File: src/rtl/fifo_bank_pkg.sv
// Shared constants for the multi-terminal FIFO bank: the overflow policy
// encodings and the width of the per-terminal overflow event counter.
package fifo_bank_pkg;

  // A push to a full FIFO discards the incoming packet.
  localparam int OVF_DROP      = 0;
  // A push to a full FIFO evicts the oldest packet to make room.
  localparam int OVF_OVERWRITE = 1;

  // Overflow event counter width; the counter saturates at its all-ones value.
  localparam int OVF_CNT_W = 8;
  localparam logic [OVF_CNT_W-1:0] OVF_CNT_MAX = '1;

endpackage

File: src/rtl/term_fifo.sv
// Single-terminal circular FIFO with first-word-fall-through output,
// per-terminal flush and a saturating overflow event counter.
module term_fifo
  import fifo_bank_pkg::*;
#(
  parameter int PCKG_SZ   = 40,
  parameter int DEEP_FIFO = 8,
  parameter int OVF_MODE  = OVF_DROP,
  localparam int AW       = $clog2(DEEP_FIFO),
  localparam int CW       = AW + 1
) (
  input  logic                 clk,
  input  logic                 reset,
  input  logic                 push,
  input  logic [PCKG_SZ-1:0]   data_in,
  input  logic                 pop,
  input  logic                 flush,
  output logic [PCKG_SZ-1:0]   data_out,
  output logic                 pndng,
  output logic                 full,
  output logic [CW-1:0]        count,
  output logic [OVF_CNT_W-1:0] ovf_cnt
);

  localparam logic [CW-1:0] DEPTH_C   = CW'(DEEP_FIFO);
  localparam logic          OVERWRITE = (OVF_MODE == OVF_OVERWRITE);

  // Saturating increment for the overflow event counter.
  function automatic logic [OVF_CNT_W-1:0] ovf_sat_inc(input logic [OVF_CNT_W-1:0] v);
    return (v == OVF_CNT_MAX) ? v : v + 1'b1;
  endfunction

  logic [PCKG_SZ-1:0]   mem_q [DEEP_FIFO];
  logic [AW-1:0]        rd_ptr_q, rd_ptr_d;
  logic [AW-1:0]        wr_ptr_q, wr_ptr_d;
  logic [CW-1:0]        cnt_q, cnt_d;
  logic [OVF_CNT_W-1:0] ovf_q, ovf_d;

  logic is_empty;
  logic is_full;
  logic pop_ok;
  logic ovf_evt;
  logic wr_en;
  logic rd_adv;

  // Status is decoded from the registered occupancy only, so pndng/full
  // never depend combinationally on push or pop.
  assign is_empty = (cnt_q == '0);
  assign is_full  = (cnt_q == DEPTH_C);

  // A pop on an empty FIFO is ignored; a push+pop on a full FIFO is a
  // plain pass-through and therefore not an overflow event.
  assign pop_ok  = pop && !is_empty;
  assign ovf_evt = push && is_full && !pop;

  // In overwrite mode the write slot of a full FIFO is the head slot, so
  // writing it and advancing the read pointer evicts exactly the oldest packet.
  assign wr_en  = !flush && push && (!is_full || pop_ok || OVERWRITE);
  assign rd_adv = !flush && (pop_ok || (ovf_evt && OVERWRITE));

  // Next-state computation: flush wins over push and pop.
  always_comb begin
    rd_ptr_d = rd_ptr_q;
    wr_ptr_d = wr_ptr_q;
    cnt_d    = cnt_q;
    ovf_d    = ovf_q;
    if (flush) begin
      rd_ptr_d = '0;
      wr_ptr_d = '0;
      cnt_d    = '0;
      ovf_d    = '0;
    end else begin
      // Power-of-two depth lets the pointers wrap by natural overflow.
      if (wr_en) begin
        wr_ptr_d = wr_ptr_q + 1'b1;
      end
      if (rd_adv) begin
        rd_ptr_d = rd_ptr_q + 1'b1;
      end
      if (wr_en && !rd_adv) begin
        cnt_d = cnt_q + 1'b1;
      end else if (rd_adv && !wr_en) begin
        cnt_d = cnt_q - 1'b1;
      end
      if (ovf_evt) begin
        ovf_d = ovf_sat_inc(ovf_q);
      end
    end
  end

  // Control state: pointers, occupancy and overflow counter, async cleared.
  always_ff @(posedge clk or posedge reset) begin
    if (reset) begin
      rd_ptr_q <= '0;
      wr_ptr_q <= '0;
      cnt_q    <= '0;
      ovf_q    <= '0;
    end else begin
      rd_ptr_q <= rd_ptr_d;
      wr_ptr_q <= wr_ptr_d;
      cnt_q    <= cnt_d;
      ovf_q    <= ovf_d;
    end
  end

  // Packet storage: written on accepted pushes, never reset.
  always_ff @(posedge clk) begin
    if (wr_en) begin
      mem_q[wr_ptr_q] <= data_in;
    end
  end

  assign data_out = mem_q[rd_ptr_q];
  assign pndng    = !is_empty;
  assign full     = is_full;
  assign count    = cnt_q;
  assign ovf_cnt  = ovf_q;

endmodule

File: src/rtl/multi_term_fifo.sv
// Bank of TERMS independent terminal FIFOs sharing only clock and reset.
// Packet and status buses are flat vectors sliced per terminal.
module multi_term_fifo
  import fifo_bank_pkg::*;
#(
  parameter int PCKG_SZ   = 40,
  parameter int DEEP_FIFO = 8,
  parameter int TERMS     = 4,
  parameter int OVF_MODE  = OVF_DROP
) (
  input  logic                                  clk,
  input  logic                                  reset,
  input  logic [TERMS-1:0]                      push,
  input  logic [TERMS*PCKG_SZ-1:0]              data_in,
  input  logic [TERMS-1:0]                      pop,
  input  logic [TERMS-1:0]                      flush,
  output logic [TERMS*PCKG_SZ-1:0]              data_out,
  output logic [TERMS-1:0]                      pndng,
  output logic [TERMS-1:0]                      full,
  output logic [TERMS*($clog2(DEEP_FIFO)+1)-1:0] count,
  output logic [TERMS*OVF_CNT_W-1:0]            ovf_cnt
);

  localparam int CW = $clog2(DEEP_FIFO) + 1;

  for (genvar g = 0; g < TERMS; g++) begin : g_term
    term_fifo #(
      .PCKG_SZ   (PCKG_SZ),
      .DEEP_FIFO (DEEP_FIFO),
      .OVF_MODE  (OVF_MODE)
    ) u_term (
      .clk      (clk),
      .reset    (reset),
      .push     (push[g]),
      .data_in  (data_in[g*PCKG_SZ +: PCKG_SZ]),
      .pop      (pop[g]),
      .flush    (flush[g]),
      .data_out (data_out[g*PCKG_SZ +: PCKG_SZ]),
      .pndng    (pndng[g]),
      .full     (full[g]),
      .count    (count[g*CW +: CW]),
      .ovf_cnt  (ovf_cnt[g*OVF_CNT_W +: OVF_CNT_W])
    );
  end

endmodule
File: config.mk
export PLATFORM = asap7
export DESIGN_NAME = multi_term_fifo
export DESIGN_NICKNAME = d
export VERILOG_FILES = /design/src/rtl/fifo_bank_pkg.sv /design/src/rtl/term_fifo.sv /design/src/rtl/multi_term_fifo.sv
export SDC_FILE = /design/constraint.sdc
export NUM_CORES = 1
export LEC_CHECK = 0
export CAP_MARGIN = 15
export CORE_AREA = 1 1 45.2 45.4
export CORNER = BC
export CTS_BUF_LIST = BUFx4_ASAP7_75t_R
export DETAILED_ROUTE_END_ITERATION = 16
export DIE_AREA = 0 0 46.2 46.4
export DONT_BUFFER_PORTS = 1
export PLACE_DENSITY = 0.65
export SYNTH_ARGS = -nofsm -noshare
export SYNTH_HDL_FRONTEND = slang
export SYNTH_HIERARCHICAL = 1
export SYNTH_MINIMUM_KEEP_SIZE = 0
export SYNTH_SLANG_ARGS = --single-unit
export TNS_END_PERCENT = 50
File: constraint.sdc
# times in ps, capacitances in fF
create_clock -name clk -period 505 [get_ports clk]
set_input_delay 0 -clock clk [delete_from_list [all_inputs] [get_ports clk]]
set_output_delay 0 -clock clk [all_outputs]
set_load 10 [all_outputs]
Word level (Yosys, flattened, before mapping)
Memory sizes are Yosys's and may differ from the RTL's.
Cells that the tools add are included.

word-level totals
  bits in registers = 72
  latch bits = 0
  memory bits (writable) = 1,280
  memory bits (read-only) = 0
  input bits = 174
  output and inout port bits = 216
  word-level logic and storage cells = 184
  memories kept = 4

cells by class
  add/subtract/negate cells = 20
  $mul = 0
  divide/modulo/power cells = 0
  magnitude comparators = 0
  equality and inequality tests = 12
  shifts and indexed selects = 0
  mux-type cells = 48
  bitwise operators = 0
  reduce and logical (&&, ||, !) cells = 84

memory list
  memory                  depth  width  rd ports  clocked after Yosys merged registers in  write ports  RTL line         source
  g_term[0].u_term.mem_q  8      40     1         0                                        1            term_fifo.sv:33  logic [PCKG_SZ-1:0] mem_q [DEEP_FIFO];
  g_term[1].u_term.mem_q  8      40     1         0                                        1            term_fifo.sv:33
  g_term[2].u_term.mem_q  8      40     1         0                                        1            term_fifo.sv:33
  g_term[3].u_term.mem_q  8      40     1         0                                        1            term_fifo.sv:33

operator list
  cell                 number
  $mux 8               12
  $mux 3               16
  $mux 4               12
  $add 8x1->8 const B  4
  $eq 8x8->1 const B   4
  $logic_and 1x1->1    32
  $add 3x1->3 const B  8
  $logic_not 1->1      24
  $reduce_bool 2->1    12
  $add 4x1->4 const B  4
  $eq 4x4->1 const B   4
  $logic_not 4->1      4
  $sub 4x1->4 const B  4
  $reduce_bool 3->1    4
  $mux 1               8
  $ne 2x2->1 const B   4
  $reduce_and 2->1     4
  $logic_or 1x1->1     4

Logic depth before layout (Yosys ltp)
Gate-level depths: netlist of run 1.

  depth in word-level cells = 10
  mapped depth = 12
  mapped depth without buffers = 8

Modules after synthesis
Netlist of run 1, hierarchy kept.

modules (own cells, without submodules)
  module                            instances  cells each  area each (um^2)  seq. area each (um^2)
  term_fifo (g_term[0].u_term ...)  3          1,917       242.203           100.135
  term_fifo (g_term[1].u_term)      1          1,879       243.734           100.135

Worst setup path before layout of run 1
OpenSTA, ideal clock, no wires.

  path type = register -> register
  from = reg g_term[1].u_term.cnt_q[2]
  to = reg g_term[1].u_term.cnt_q[2]
  setup time = 14.7 ps
  arrival = 266.2 ps
  data required time = 490.3 ps
  setup slack = 224.0 ps
  cell stages (with the launch flop) = 13
  path buffers = 4
  path through = DFFASRHQNx1 BUFx6f AND3x4 AOI211x1 BUFx3 BUFx6f BUFx6f NAND2x1 FAx1 INVx1 AND5x1 AO211x2 AO21x1

between the ends
  word-level cells in the longest chain between the ends = 8
  elaborated cells on any way between the ends = 18
  those cells by class = add/sub (2); eq/ne (1); mux (3); reduce/logical (12)

ends and longest elaborated chain
  what                                                 RTL line          source
  from (decl)                                          term_fifo.sv:36   logic [CW-1:0] cnt_q, cnt_d;
  from (signal assigned)                               term_fifo.sv:101  cnt_q <= cnt_d;
  branches (longest 8 deep; another with $sub 4x1->4)  -

Several ways; the timed one is not identified. The select of a mux whose other input is x is not followed.
A chain may end at the register's enable or synchronous reset.

Worst setup path after layout of run 1
  from = reg g_term[1].u_term.rd_ptr_q[0]
  to = out data_out[48]

between the ends
  word-level cells in the longest chain between the ends = 1

ends and longest elaborated chain
  what                    RTL line               source
  from (decl)             term_fifo.sv:34        logic [AW-1:0] rd_ptr_q, rd_ptr_d;
  from (signal assigned)  term_fifo.sv:99        rd_ptr_q <= rd_ptr_d;
  $mem_v2 8x40            -
  to (decl)               multi_term_fifo.sv:17  output logic [TERMS*PCKG_SZ-1:0] data_out,

No other way between the ends.

==> flow_summary.ini, run 1 <==
[status]
outcome = finished clean

[cts]
cts_max_level = 4
cts_tree = built
numCtsBuffers = 231
holdBufCountCts = 1581
ctsLongestPathBuffers = 3
root_buffer = BUFx4
ctsResizeCount = 0
cts_setup_buffers = 0
clock-sinks = 1352
clock_latency_ps = 106
cts.clk_slew.worst_paths_ps = 13

[worst_setup_path]
crit_required_ps = 505
critPathArrivalTime_ps = 474
worstSetupEndpointType = primary output
r2r-start = g_term[2].u_term/count[0]
regToRegSetupSlack_ps = 137
worstSetupStartpointType = flip-flop
cpMaxStageDelayCell = BUFx3
reg2reg_to = g_term[2].u_term/mem_q[7][9]
critical_path_class = reg -> out
crit_path_max_incr_delay_ps = 81
crit_chain = BUFx6f -> BUFx3 -> OA211x2 -> OR3x1 -> OA21x2
worstRegToRegCells = 4
worstPathMaxFanout = 86

[placed_design]
place.gp.congestion = 0.555
pre_cts_ws_ps = 162
portBuffers = 0
dp_hpwl_um = 12700

[cells_and_area]
fin_nets = 9665
n_antenna_cell = 0
area_growth_pct = 16.5
layout-drive-gt1-share = 0.434
n_fill_cell = 9620

[synth]
synth_top_area_cell = DFFHQNx1
synth_top_area_frac = 0.385
postSynthAreaPerCell_um2 = 0.127
netlist_area_um2 = 970
ys_seq_area_frac = 0.413
synth_ff_type = DFFHQNx1
yosysUniqueCellTypes = 41
synthTopCellsByArea = DFFHQNx1 38%, AOI21x1 8.4%, OA211x2 7.3%
yosys_register_bits = 1352
netlist_instances = 7630
async_flop_share = 0.0533
ys.warnings.count = 36

[floorplan]
die_h_um = 46.4
num_io_pins = 390
fp-row-count = 164
fp.dieW_um = 46.2
core-area_mm2 = 0.00196
die_area_mm2 = 0.00214
initial_core_util = 0.496

[sta]
worst_slack_ps = 31.0
max_clock_freq_ghz = 2.11
setup_violations = 0
fin_crit_sh = 0.939
slew_violations = 0
fin_skew_ps = 9.44
rsz0062_at_grt = no
finalHoldViolations = 0
post-route-min-period_ps = 474
setup-tns-final_ps = 0
worstMarginPinSlew_ps = 317
slew_headroom = 0.00874

[grt]
grt_max_degree = 131
grt-ovfl-total = 0
grt_usage = 0.134
grt_pass1_vias = 68300
grt_pass1_wl_um = 37200

[drt]
dr.pass1.iters = 4
drt_wl_total_um = 25600
first_iter_violations = 1736
vias = 79300
ant_nets = 0
routedWlPerCell_um = 2.55
drc_errors = 0
viasPerCell = 7.89

[worst_hold_path]
min_to = g_term[1].u_term/mem_q[1][36]
hold_path.class = in -> reg
min_from = data_in[76]
min_path_cells = 9

[power]
p_per_area_mw_per_mm2 = 14400
p_leak_uw = 0.690
ir_drop_uv = 5670

[run]
cap_violations = 0
synth_stat cells, types with 6 or more instances:
master and count:
DFFHQNx1 1280, INVx1 853, OR3x1 804, AO21x1 752
AOI21x1 696, NAND2x1 615, OA211x2 604, OA21x2 524
BUFx2 523, AND3x1 165, AND2x2 161, AO21x2 127
BUFx6f 108, DFFASRHQNx1 72, OR2x2 54, BUFx3 51
OAI21x1 47, NOR2x1 28, OR5x1 17, AND5x1 16
AOI211x1 16, BUFx4f 13, NOR2x2 12, XNOR2x2 9
AND4x1 8, AO211x2 8, AO31x2 8, OR4x1 8
XOR2x2 7, BUFx12f 6
routing by layer:
layer / track usage / wire (µm)
M4: 0.0449 / 3250
M2: 0.306 / 9060
M3: 0.274 / 12600
M5: 0.0290 / 725
M7: 0 / 3
M6: 0 / 12
cell families after synthesis:
group,Yosys count,share of synthesized area
AO/OA/AOI/OAI,2794,0.307
AND/OR/NAND/NOR,1902,0.175
buffers and inverters,1558,0.102
flip-flops,1352,0.413
XOR/XNOR,16,0.00264
adder cells (fa/ha/maj),4,0.000841
other,4,0.000180
registers in the layout, indices dropped and copies added, names as in the netlist:
register                flops
g_term.u_term/mem_q      1280
g_term.u_term/count        16
g_term.u_term/ovf_cnt      32
g_term.u_term/rd_ptr_q     12
g_term.u_term/wr_ptr_q     12
final cells by class:
cell class              instances  area (µm²)  share of cell area
flip-flops and latches       1352         401               0.354
tie cells                      72        3.15             0.00279
multi-input cells            4716         471               0.417
clock buffers                 354        36.1              0.0320
repair buffers               2257         168               0.149
inverters                     857        37.6              0.0333
well taps                     411        12.0              0.0106
clock inverters                27        1.76             0.00156
worst max-delay path by stage:
stage	cells past startpoint	start	slack, ps	endpoint
2_1_floorplan	12	g_term[1].u_term/count[2]	224	g_term[1].u_term/count[2]
3_3_place_gp	4	g_term[2].u_term/count[0]	166	g_term[2].u_term/mem_q[6][6]
3_5_place_dp	4	g_term[2].u_term/count[0]	162	g_term[2].u_term/mem_q[5][4]
4_1_cts	5	g_term[1].u_term/rd_ptr_q[0]	79	data_out[78]
5_1_grt	5	g_term[1].u_term/rd_ptr_q[1]	29	data_out[68]
6_report	5	g_term[1].u_term/rd_ptr_q[0]	31	data_out[48]
critical path, delay by kind of cell (launching register included):
family	cells	cell delay, ps
flops	1	48
simple gates	1	23
buf+inv	2	107
compound gates	2	93
where the power goes:
group          leakage, µW  switching, µW  internal (µW)
Combinational        0.462           3810           3210
Sequential           0.200            688           5380
Clock               0.0280           1510           1670
layout by cell type, fill, tap and decap left out, drive strengths merged:
cell type	netlist	routed
OA211	604	604
AOI21	696	696
AND4	8	8
AO21	879	879
NOR2	40	40
OAI21	47	47
NAND2	615	615
XOR2	7	7
OR4	8	8
NOR3	4	4
AOI221	4	4
NAND3	4	4
OR5	17	17
FA	4	4
OR3	804	804
AO31	8	8
OA21	524	524
AND2	162	162
TIEHI	4	72
OAI22	4	4
BUF	701	2611
AO211	8	8
AND5	16	16
DFFASRHQN	72	72
INV	857	884
OR2	55	55
DFFHQN	1280	1280
AO221	4	4
XNOR2	9	9
AND3	169	169
AOI211	16	16
through the flow:
stage | cells | area (µm²) | hold WS [ps] | utilization | power (µW)
6_report | 10000 | 1130 | 14.2 | 0.578 | 16300
5_1_grt | 10000 | 1130 | 0.568 | 0.578 | 16700
4_1_cts | 9466 | 1090 | -113 | 0.556 | 16000
3_5_place_dp | 7504 | 935 | -4.39 | 0.478 | 12300
3_3_place_gp | 7504 | 935 | -4.86 | 0.478 | 12200
2_1_floorplan | 7698 | 973 | 3.58 | - | 11900
Note: power is estimated with default switching activity, not from simulation.
==> run 2: changes to the inputs <==
--- a/config.mk
+++ b/config.mk
@@ -6,16 +6,14 @@
 export NUM_CORES = 1
 export LEC_CHECK = 0
 export CAP_MARGIN = 15
-export CORE_AREA = 1 1 45.2 45.4
+export CORE_AREA = 1 1 44.1 44.3
 export CORNER = BC
 export CTS_BUF_LIST = BUFx4_ASAP7_75t_R
 export DETAILED_ROUTE_END_ITERATION = 16
-export DIE_AREA = 0 0 46.2 46.4
+export DIE_AREA = 0 0 45.1 45.3
 export DONT_BUFFER_PORTS = 1
 export PLACE_DENSITY = 0.65
 export SYNTH_ARGS = -nofsm -noshare
 export SYNTH_HDL_FRONTEND = slang
-export SYNTH_HIERARCHICAL = 1
-export SYNTH_MINIMUM_KEEP_SIZE = 0
 export SYNTH_SLANG_ARGS = --single-unit
 export TNS_END_PERCENT = 50
==> run 2 against run 1 <==
Effect of this change:
- setup slack gained 23 ps
- hold slack gained 1.1 ps
- die area shrank 4.7%
- power shrank 8.1%
- design area shrank 3.4%
- non-clock buffer count shrank 36
- sequential share of layout area grew 1.3 points
- register-to-register slack lost 6 ps
- largest cell class unchanged
- largest power group unchanged
- highest routed layer is now M5
==> flow_summary.ini, run 2 <==
[floorplan]
core-area_mm2 = 0.00186
num_io_pins = 390
die_h_um = 45.3
initial_core_util = 0.496
fp.dieW_um = 45.1
fp-row-count = 160
die_area_mm2 = 0.00204

[synth]
synth_top_area_frac = 0.405
ys_seq_area_frac = 0.434
yosysUniqueCellTypes = 34
yosys_register_bits = 1352
synth_fa_ha_area_frac = 0.000885
synthTopCellsByArea = DFFHQNx1 40%, NAND2x1 11%, OA21x2 8.9%
synth_common_cells = 1,280 x DFFHQNx1, 1,146 x NAND2x1, 808 x OA21x2, 740 x AO21x1, 695 x NOR2x1
async_flop_share = 0.0533
synth_comb_area_leader = compound AO/OA/AOI/OAI gates
synth_simple_gate_area_frac = 0.221
netlist_instances = 7188
yosys.area_share.xor_xnor = 0.00452
synth_ff_type = DFFHQNx1
ys.warnings.count = 1
synth_most_common_cell = DFFHQNx1
synth_top_area_cell = DFFHQNx1
synth-compound-area-share = 0.256
netlist_area_um2 = 923
postSynthAreaPerCell_um2 = 0.128

[worst_setup_path]
worstSetupStartpoint = g_term[0].u_term.rd_ptr_q[0]
cp_top_family = buffers and inverters
cp-endpoint = data_out[9]
crit_required_ps = 505
cpMaxStageDelayCell = OA211x2
worstSetupEndpointType = primary output
crit_path_max_incr_delay_ps = 57
critPathArrivalTime_ps = 451
reg2reg_to = g_term[0].u_term.mem_q[0][38]
path_depth = 5
worstSetupStartpointType = flip-flop
crit_chain = BUFx6f -> BUFx6f -> OA211x2 -> OR3x1 -> OA21x2
worstPathMaxFanout = 110
r2r-start = g_term[0].u_term.count[0]
regToRegSetupSlack_ps = 131
path_buf_inv = 2
critical_path_class = reg -> out
worstRegToRegCells = 7
critical_path.most_common_cell = BUFx6f

[cts]
cts_max_level = 4
numCtsBuffers = 228
ctsResizeCount = 0
holdBufCountCts = 1517
ctsLongestPathBuffers = 3
clock-sinks = 1352
clock_latency_ps = 106
cts.clk_slew.worst_paths_ps = 15
cts_tree = built
root_buffer = BUFx4
cts_setup_buffers = 0

[sta]
fin_crit_sh = 0.893
slew_violations = 0
rsz0062_at_grt = no
setup_violations = 0
finalHoldViolations = 0
post-route-min-period_ps = 451
slew_headroom = 0.101
max_clock_freq_ghz = 2.22
worstMarginPinSlew_ps = 288
whs_ps = 15.3
setup-tns-final_ps = 0
fin_skew_ps = 10.4

[cells_and_area]
final_cell_count_no_fill = 9698
largest_reg_flops = 1280
final_cell_mix = 2,127 x BUFx2, 1,280 x DFFHQNx1, 1,146 x NAND2x1
n_antenna_cell = 0
regMostFlops = g_term.u_term.mem_q
fin_util = 0.587
fin_nets = 9321
layout-drive-gt1-share = 0.457
final_common_cell = BUFx2
area_growth_pct = 18.3

[power]
p_leak_uw = 0.710
p_per_area_mw_per_mm2 = 13700
ir_drop_uv = 5910

[drt]
ant_nets = 0
routedWlPerCell_um = 2.21
drc_errors = 0
wl_m4_um = 2300
vias = 70100
viasPerCell = 7.23
dr.pass1.iters = 4
m2_length_um = 8070
m3WireLength_um = 10300
first_iter_violations = 1103
drt_wl_total_um = 21400

[placed_design]
place.gp.congestion = 0.555
portBuffers = 0
dp_cells = 7187
dp_hpwl_um = 11300

[run]
cap_violations = 0

[worst_hold_path]
hold_path.class = in -> reg
min_from = push[2]

[grt]
grt_pass1_vias = 61500
grt_usage = 0.118
grt-ovfl-total = 0
grt_pass1_wl_um = 31900
grt_max_degree = 150

[status]
outcome = finished clean
## run 2: worst min-delay path by stage
stage / endpoint / slack, ps / cells after the start
CTS: g_term[2].u_term.mem_q[1][4] / -114 / 1
global route: g_term[2].u_term.count[2] / -0.06 / 10
detailed placement: g_term[0].u_term.ovf_cnt[7] / -5 / 1
finish: g_term[2].u_term.count[2] / 15 / 10
floorplan: g_term[2].u_term.mem_q[0][0] / 4 / 1
global placement: g_term[0].u_term.ovf_cnt[7] / -5 / 1
## run 2: through the flow
step,area [µm²],setup slack (ps),power (µW)
after floorplan,926,249,10800
after global placement,898,162,11200
after detailed placement,898,154,11200
after CTS,1050,69.0,14700
after global routing,1090,47.4,15400
final,1090,53.9,15000
## run 2: cell type report
| cell class | count | area, µm² |
|---|---|---|
| clock buffer | 349 | 35.6 |
| clock inverter | 35 | 2.76 |
| fill | 9210 | 768 |
| inverter | 614 | 27.0 |
| multi-input combinational | 4654 | 445 |
| sequential | 1352 | 401 |
| tap | 401 | 11.7 |
| tie | 72 | 3.15 |
| timing repair buffer | 2221 | 165 |
## run 2: routing by layer
layer,share of wire,global-route usage
M2,0.38,0.271
M3,0.48,0.235
M4,0.11,0.0408
M5,0.036,0.0325
M6,0,0
M7,0,0
## run 2: cells by family (layout without fill, tap and decap cells)
logic type,after synthesis,count (layout)
AO/OA/AOI/OAI,2315,2315
AND/OR/NAND/NOR,2309,2309
flip-flops,1352,1352
buffers and inverters,1181,3219
XOR/XNOR,26,26
adder cells (fa/ha/maj),4,4
other,1,72
## run 2: worst min-delay path: cells and delay by family
kind	cells	cell delay, ps
buffers and inverters	7	93
and+or+nand+nor	3	34
## run 2: where the power goes
group          internal (µW)  switching (µW)  total (µW)
logic                   2970            3140        6110
clock network           1660            1520        3170
registers               5100             571        5670
total                   9730            5220       14900
==> run 3: changes to the inputs <==
--- a/config.mk
+++ b/config.mk
@@ -5,12 +5,13 @@
 export SDC_FILE = /design/constraint.sdc
 export NUM_CORES = 1
 export LEC_CHECK = 0
+export ABC_AREA = 1
 export CAP_MARGIN = 15
-export CORE_AREA = 1 1 44.1 44.3
+export CORE_AREA = 1 1 43.3 43.5
 export CORNER = BC
 export CTS_BUF_LIST = BUFx4_ASAP7_75t_R
 export DETAILED_ROUTE_END_ITERATION = 16
-export DIE_AREA = 0 0 45.1 45.3
+export DIE_AREA = 0 0 44.3 44.5
 export DONT_BUFFER_PORTS = 1
 export PLACE_DENSITY = 0.65
 export SYNTH_ARGS = -nofsm -noshare
==> run 3 against run 2 <==
Effect of this change:
- core utilization rose by 0.73 points
- synthesized area shrank 3.9%
- design area fell by 2.5%
- critical endpoint is now data_out[48]
- highest routed layer unchanged
==> flow_summary.ini, run 3 <==
[status]
outcome = finished clean

[drt]
vias = 68800
ant_nets = 0
drt_wl_total_um = 21100
dr.pass1.iters = 4
routedWlPerCell_um = 2.29
drc_errors = 0
viasPerCell = 7.45
first_iter_violations = 950

[cts]
cts_setup_buffers = 0
numCtsBuffers = 230
clock_latency_ps = 103
ctsLongestPathBuffers = 3
cts_max_level = 4
root_buffer = BUFx4
holdBufCountCts = 1423
cts.clk_slew.worst_paths_ps = 13
cts_tree = built
clock-sinks = 1352
ctsResizeCount = 0

[synth]
async_flop_share = 0.0533
synth_top_area_cell = DFFHQNx1
yosysUniqueCellTypes = 31
netlist_instances = 6682
synth_common_cells = 1,540 x AO21x1, 1,474 x NAND2x1, 1,329 x OA21x2, 1,280 x DFFHQNx1, 359 x BUFx2
ys_seq_area_frac = 0.452
synthTopCellsByArea = DFFHQNx1 42%, OA21x2 15%, AO21x1 15%
synth_top_area_frac = 0.421
postSynthAreaPerCell_um2 = 0.133
synth_most_common_cell = AO21x1
yosys_register_bits = 1352
netlist_area_um2 = 887
ys.warnings.count = 1
synth_ff_type = DFFHQNx1

[worst_setup_path]
worstSetupEndpointType = primary output
worstSetupStartpointType = flip-flop
crit_chain = BUFx3 -> BUFx6f -> AO21x1 -> AO21x1 -> AO21x1 -> OAI21x1
cp_top_family = compound AO/OA/AOI/OAI gates
crit_required_ps = 505
path_buf_inv = 2
critPathArrivalTime_ps = 457
critical_path_class = reg -> out
cpMaxStageDelayCell = DFFASRHQNx1
worstRegToRegCells = 16
critical_path.most_common_cell = AO21x1
crit_path_max_incr_delay_ps = 63
worstPathMaxFanout = 94
reg2reg_to = g_term[3].u_term.mem_q[2][17]
regToRegSetupSlack_ps = 95
r2r-start = g_term[3].u_term.count[2]

[power]
internal_power_uw = 9840
p_per_area_mw_per_mm2 = 14100
clock_power_share = 0.207
p_sw_frac = 0.345
power_frac_seq = 0.401
p_leak_uw = 0.704
ir_drop_uv = 6330
combPwrFrac = 0.392
switchingPower_uw = 5180

[sta]
setup_violations = 0
slew_violations = 0
worstMarginPinSlew_ps = 306
slew_headroom = 0.0452
finalHoldViolations = 0
max_clock_freq_ghz = 2.19
rsz0062_at_grt = no
post-route-min-period_ps = 457
setup-tns-final_ps = 0
fin_skew_ps = 9.46
fin_crit_sh = 0.906

[cells_and_area]
final_cell_mix = 2,133 x BUFx2, 1,540 x AO21x1, 1,468 x NAND2x1
n_antenna_cell = 0
largest_reg_flops = 1280
fin_nets = 8871
area_growth_pct = 20.0
layout-drive-gt1-share = 0.460
regMostFlops = g_term.u_term.mem_q
final_common_cell = BUFx2
final_cell_count_no_fill = 9225

[worst_hold_path]
min_to = g_term[2].u_term.rd_ptr_q[2]
min_path_cells = 9
min_from = flush[2]
hold_path.class = in -> reg

[floorplan]
core-area_mm2 = 0.00179
num_io_pins = 390
fp-row-count = 157
initial_core_util = 0.495
die_area_mm2 = 0.00197
die_h_um = 44.5
fp.dieW_um = 44.3

[placed_design]
dp_cells = 6719
place.gp.congestion = 0.556
portBuffers = 0
dp_hpwl_um = 10900

[grt]
grt_pass1_wl_um = 31500
grt_usage = 0.120
grt-ovfl-total = 0
grt_pass1_vias = 60000
grt_max_degree = 132

[run]
cap_violations = 0
[run 3: cell type report]
| class | instances | area (µm²) |
|---|---|---|
| Multi-Input combinational cell | 4701 | 439 |
| Tap cell | 393 | 11.5 |
| Sequential cell | 1352 | 401 |
| Inverter | 111 | 5.34 |
| Timing Repair Buffer | 2225 | 167 |
| Clock buffer | 347 | 35.4 |
| Fill cell | 8750 | 726 |
| Tie cell | 72 | 3.15 |
| Clock inverter | 24 | 1.63 |
[run 3: how the worst max path moves through the flow]
stage	from	end	depth (start not counted)
2_1_floorplan	g_term[2].u_term.count[3]	g_term[2].u_term.count[2]	9
3_3_place_gp	g_term[0].u_term.count[2]	g_term[0].u_term.mem_q[7][11]	8
3_5_place_dp	g_term[0].u_term.count[2]	g_term[0].u_term.mem_q[7][11]	8
4_1_cts	g_term[2].u_term.rd_ptr_q[0]	data_out[112]	5
5_1_grt	g_term[1].u_term.rd_ptr_q[0]	data_out[42]	6
6_report	g_term[1].u_term.rd_ptr_q[0]	data_out[48]	6
[run 3: cells by family (layout without fill, tap and decap cells)]
family | count (synthesis) | in the layout | share of synthesized area
AND/OR/NAND/NOR | 1690 | 1690 | 0.170
adder cells (fa/ha/maj) | 4 | 4 | 0.000921
buffers and inverters | 628 | 2707 | 0.0531
AO/OA/AOI/OAI | 2996 | 2996 | 0.322
XOR/XNOR | 11 | 11 | 0.00199
flip-flops | 1352 | 1352 | 0.452
other | 1 | 72 | 0.0000493
[run 3: metrics by stage]
step                 util  cell area [µm²]  setup slack [ps]  total power, µW  hold slack (ps)
finish              0.594             1060              47.7            15000             14.1
global route        0.594             1060              33.9            15400             1.23
CTS                 0.565             1010              75.1            14800             -112
detailed placement  0.486              870               172            11300            -4.73
global placement    0.486              870               175            11300            -4.80
floorplan               -              890               253            10900             5.57
[run 3: power groups by stage]
stage               combinational [µW]  clock, µW  sequential [µW]
floorplan                         4850          0             6080
global placement                  5170          0             6140
detailed placement                5180          0             6140
CTS                               5620       3130             6010
global route                      6100       3280             6060
finish                            5890       3110             6020
[run 3: worst min-delay path, delay by kind of cell]
family | cells | cell delay [ps]
buffers and inverters | 7 | 103
AO/OA/AOI/OAI | 2 | 20
[run 3: layer usage]
layer / track usage / vias up / wire [µm] / part of all wire
M7: 0 / - / 0 / 0
M6: 0 / 0 / 0 / 0
M5: 0.0276 / 0 / 609 / 0.029
M4: 0.0394 / 637 / 2240 / 0.11
M3: 0.240 / 4051 / 10200 / 0.48
M2: 0.284 / 37500 / 8070 / 0.38
M1: - / 26500 / - / -
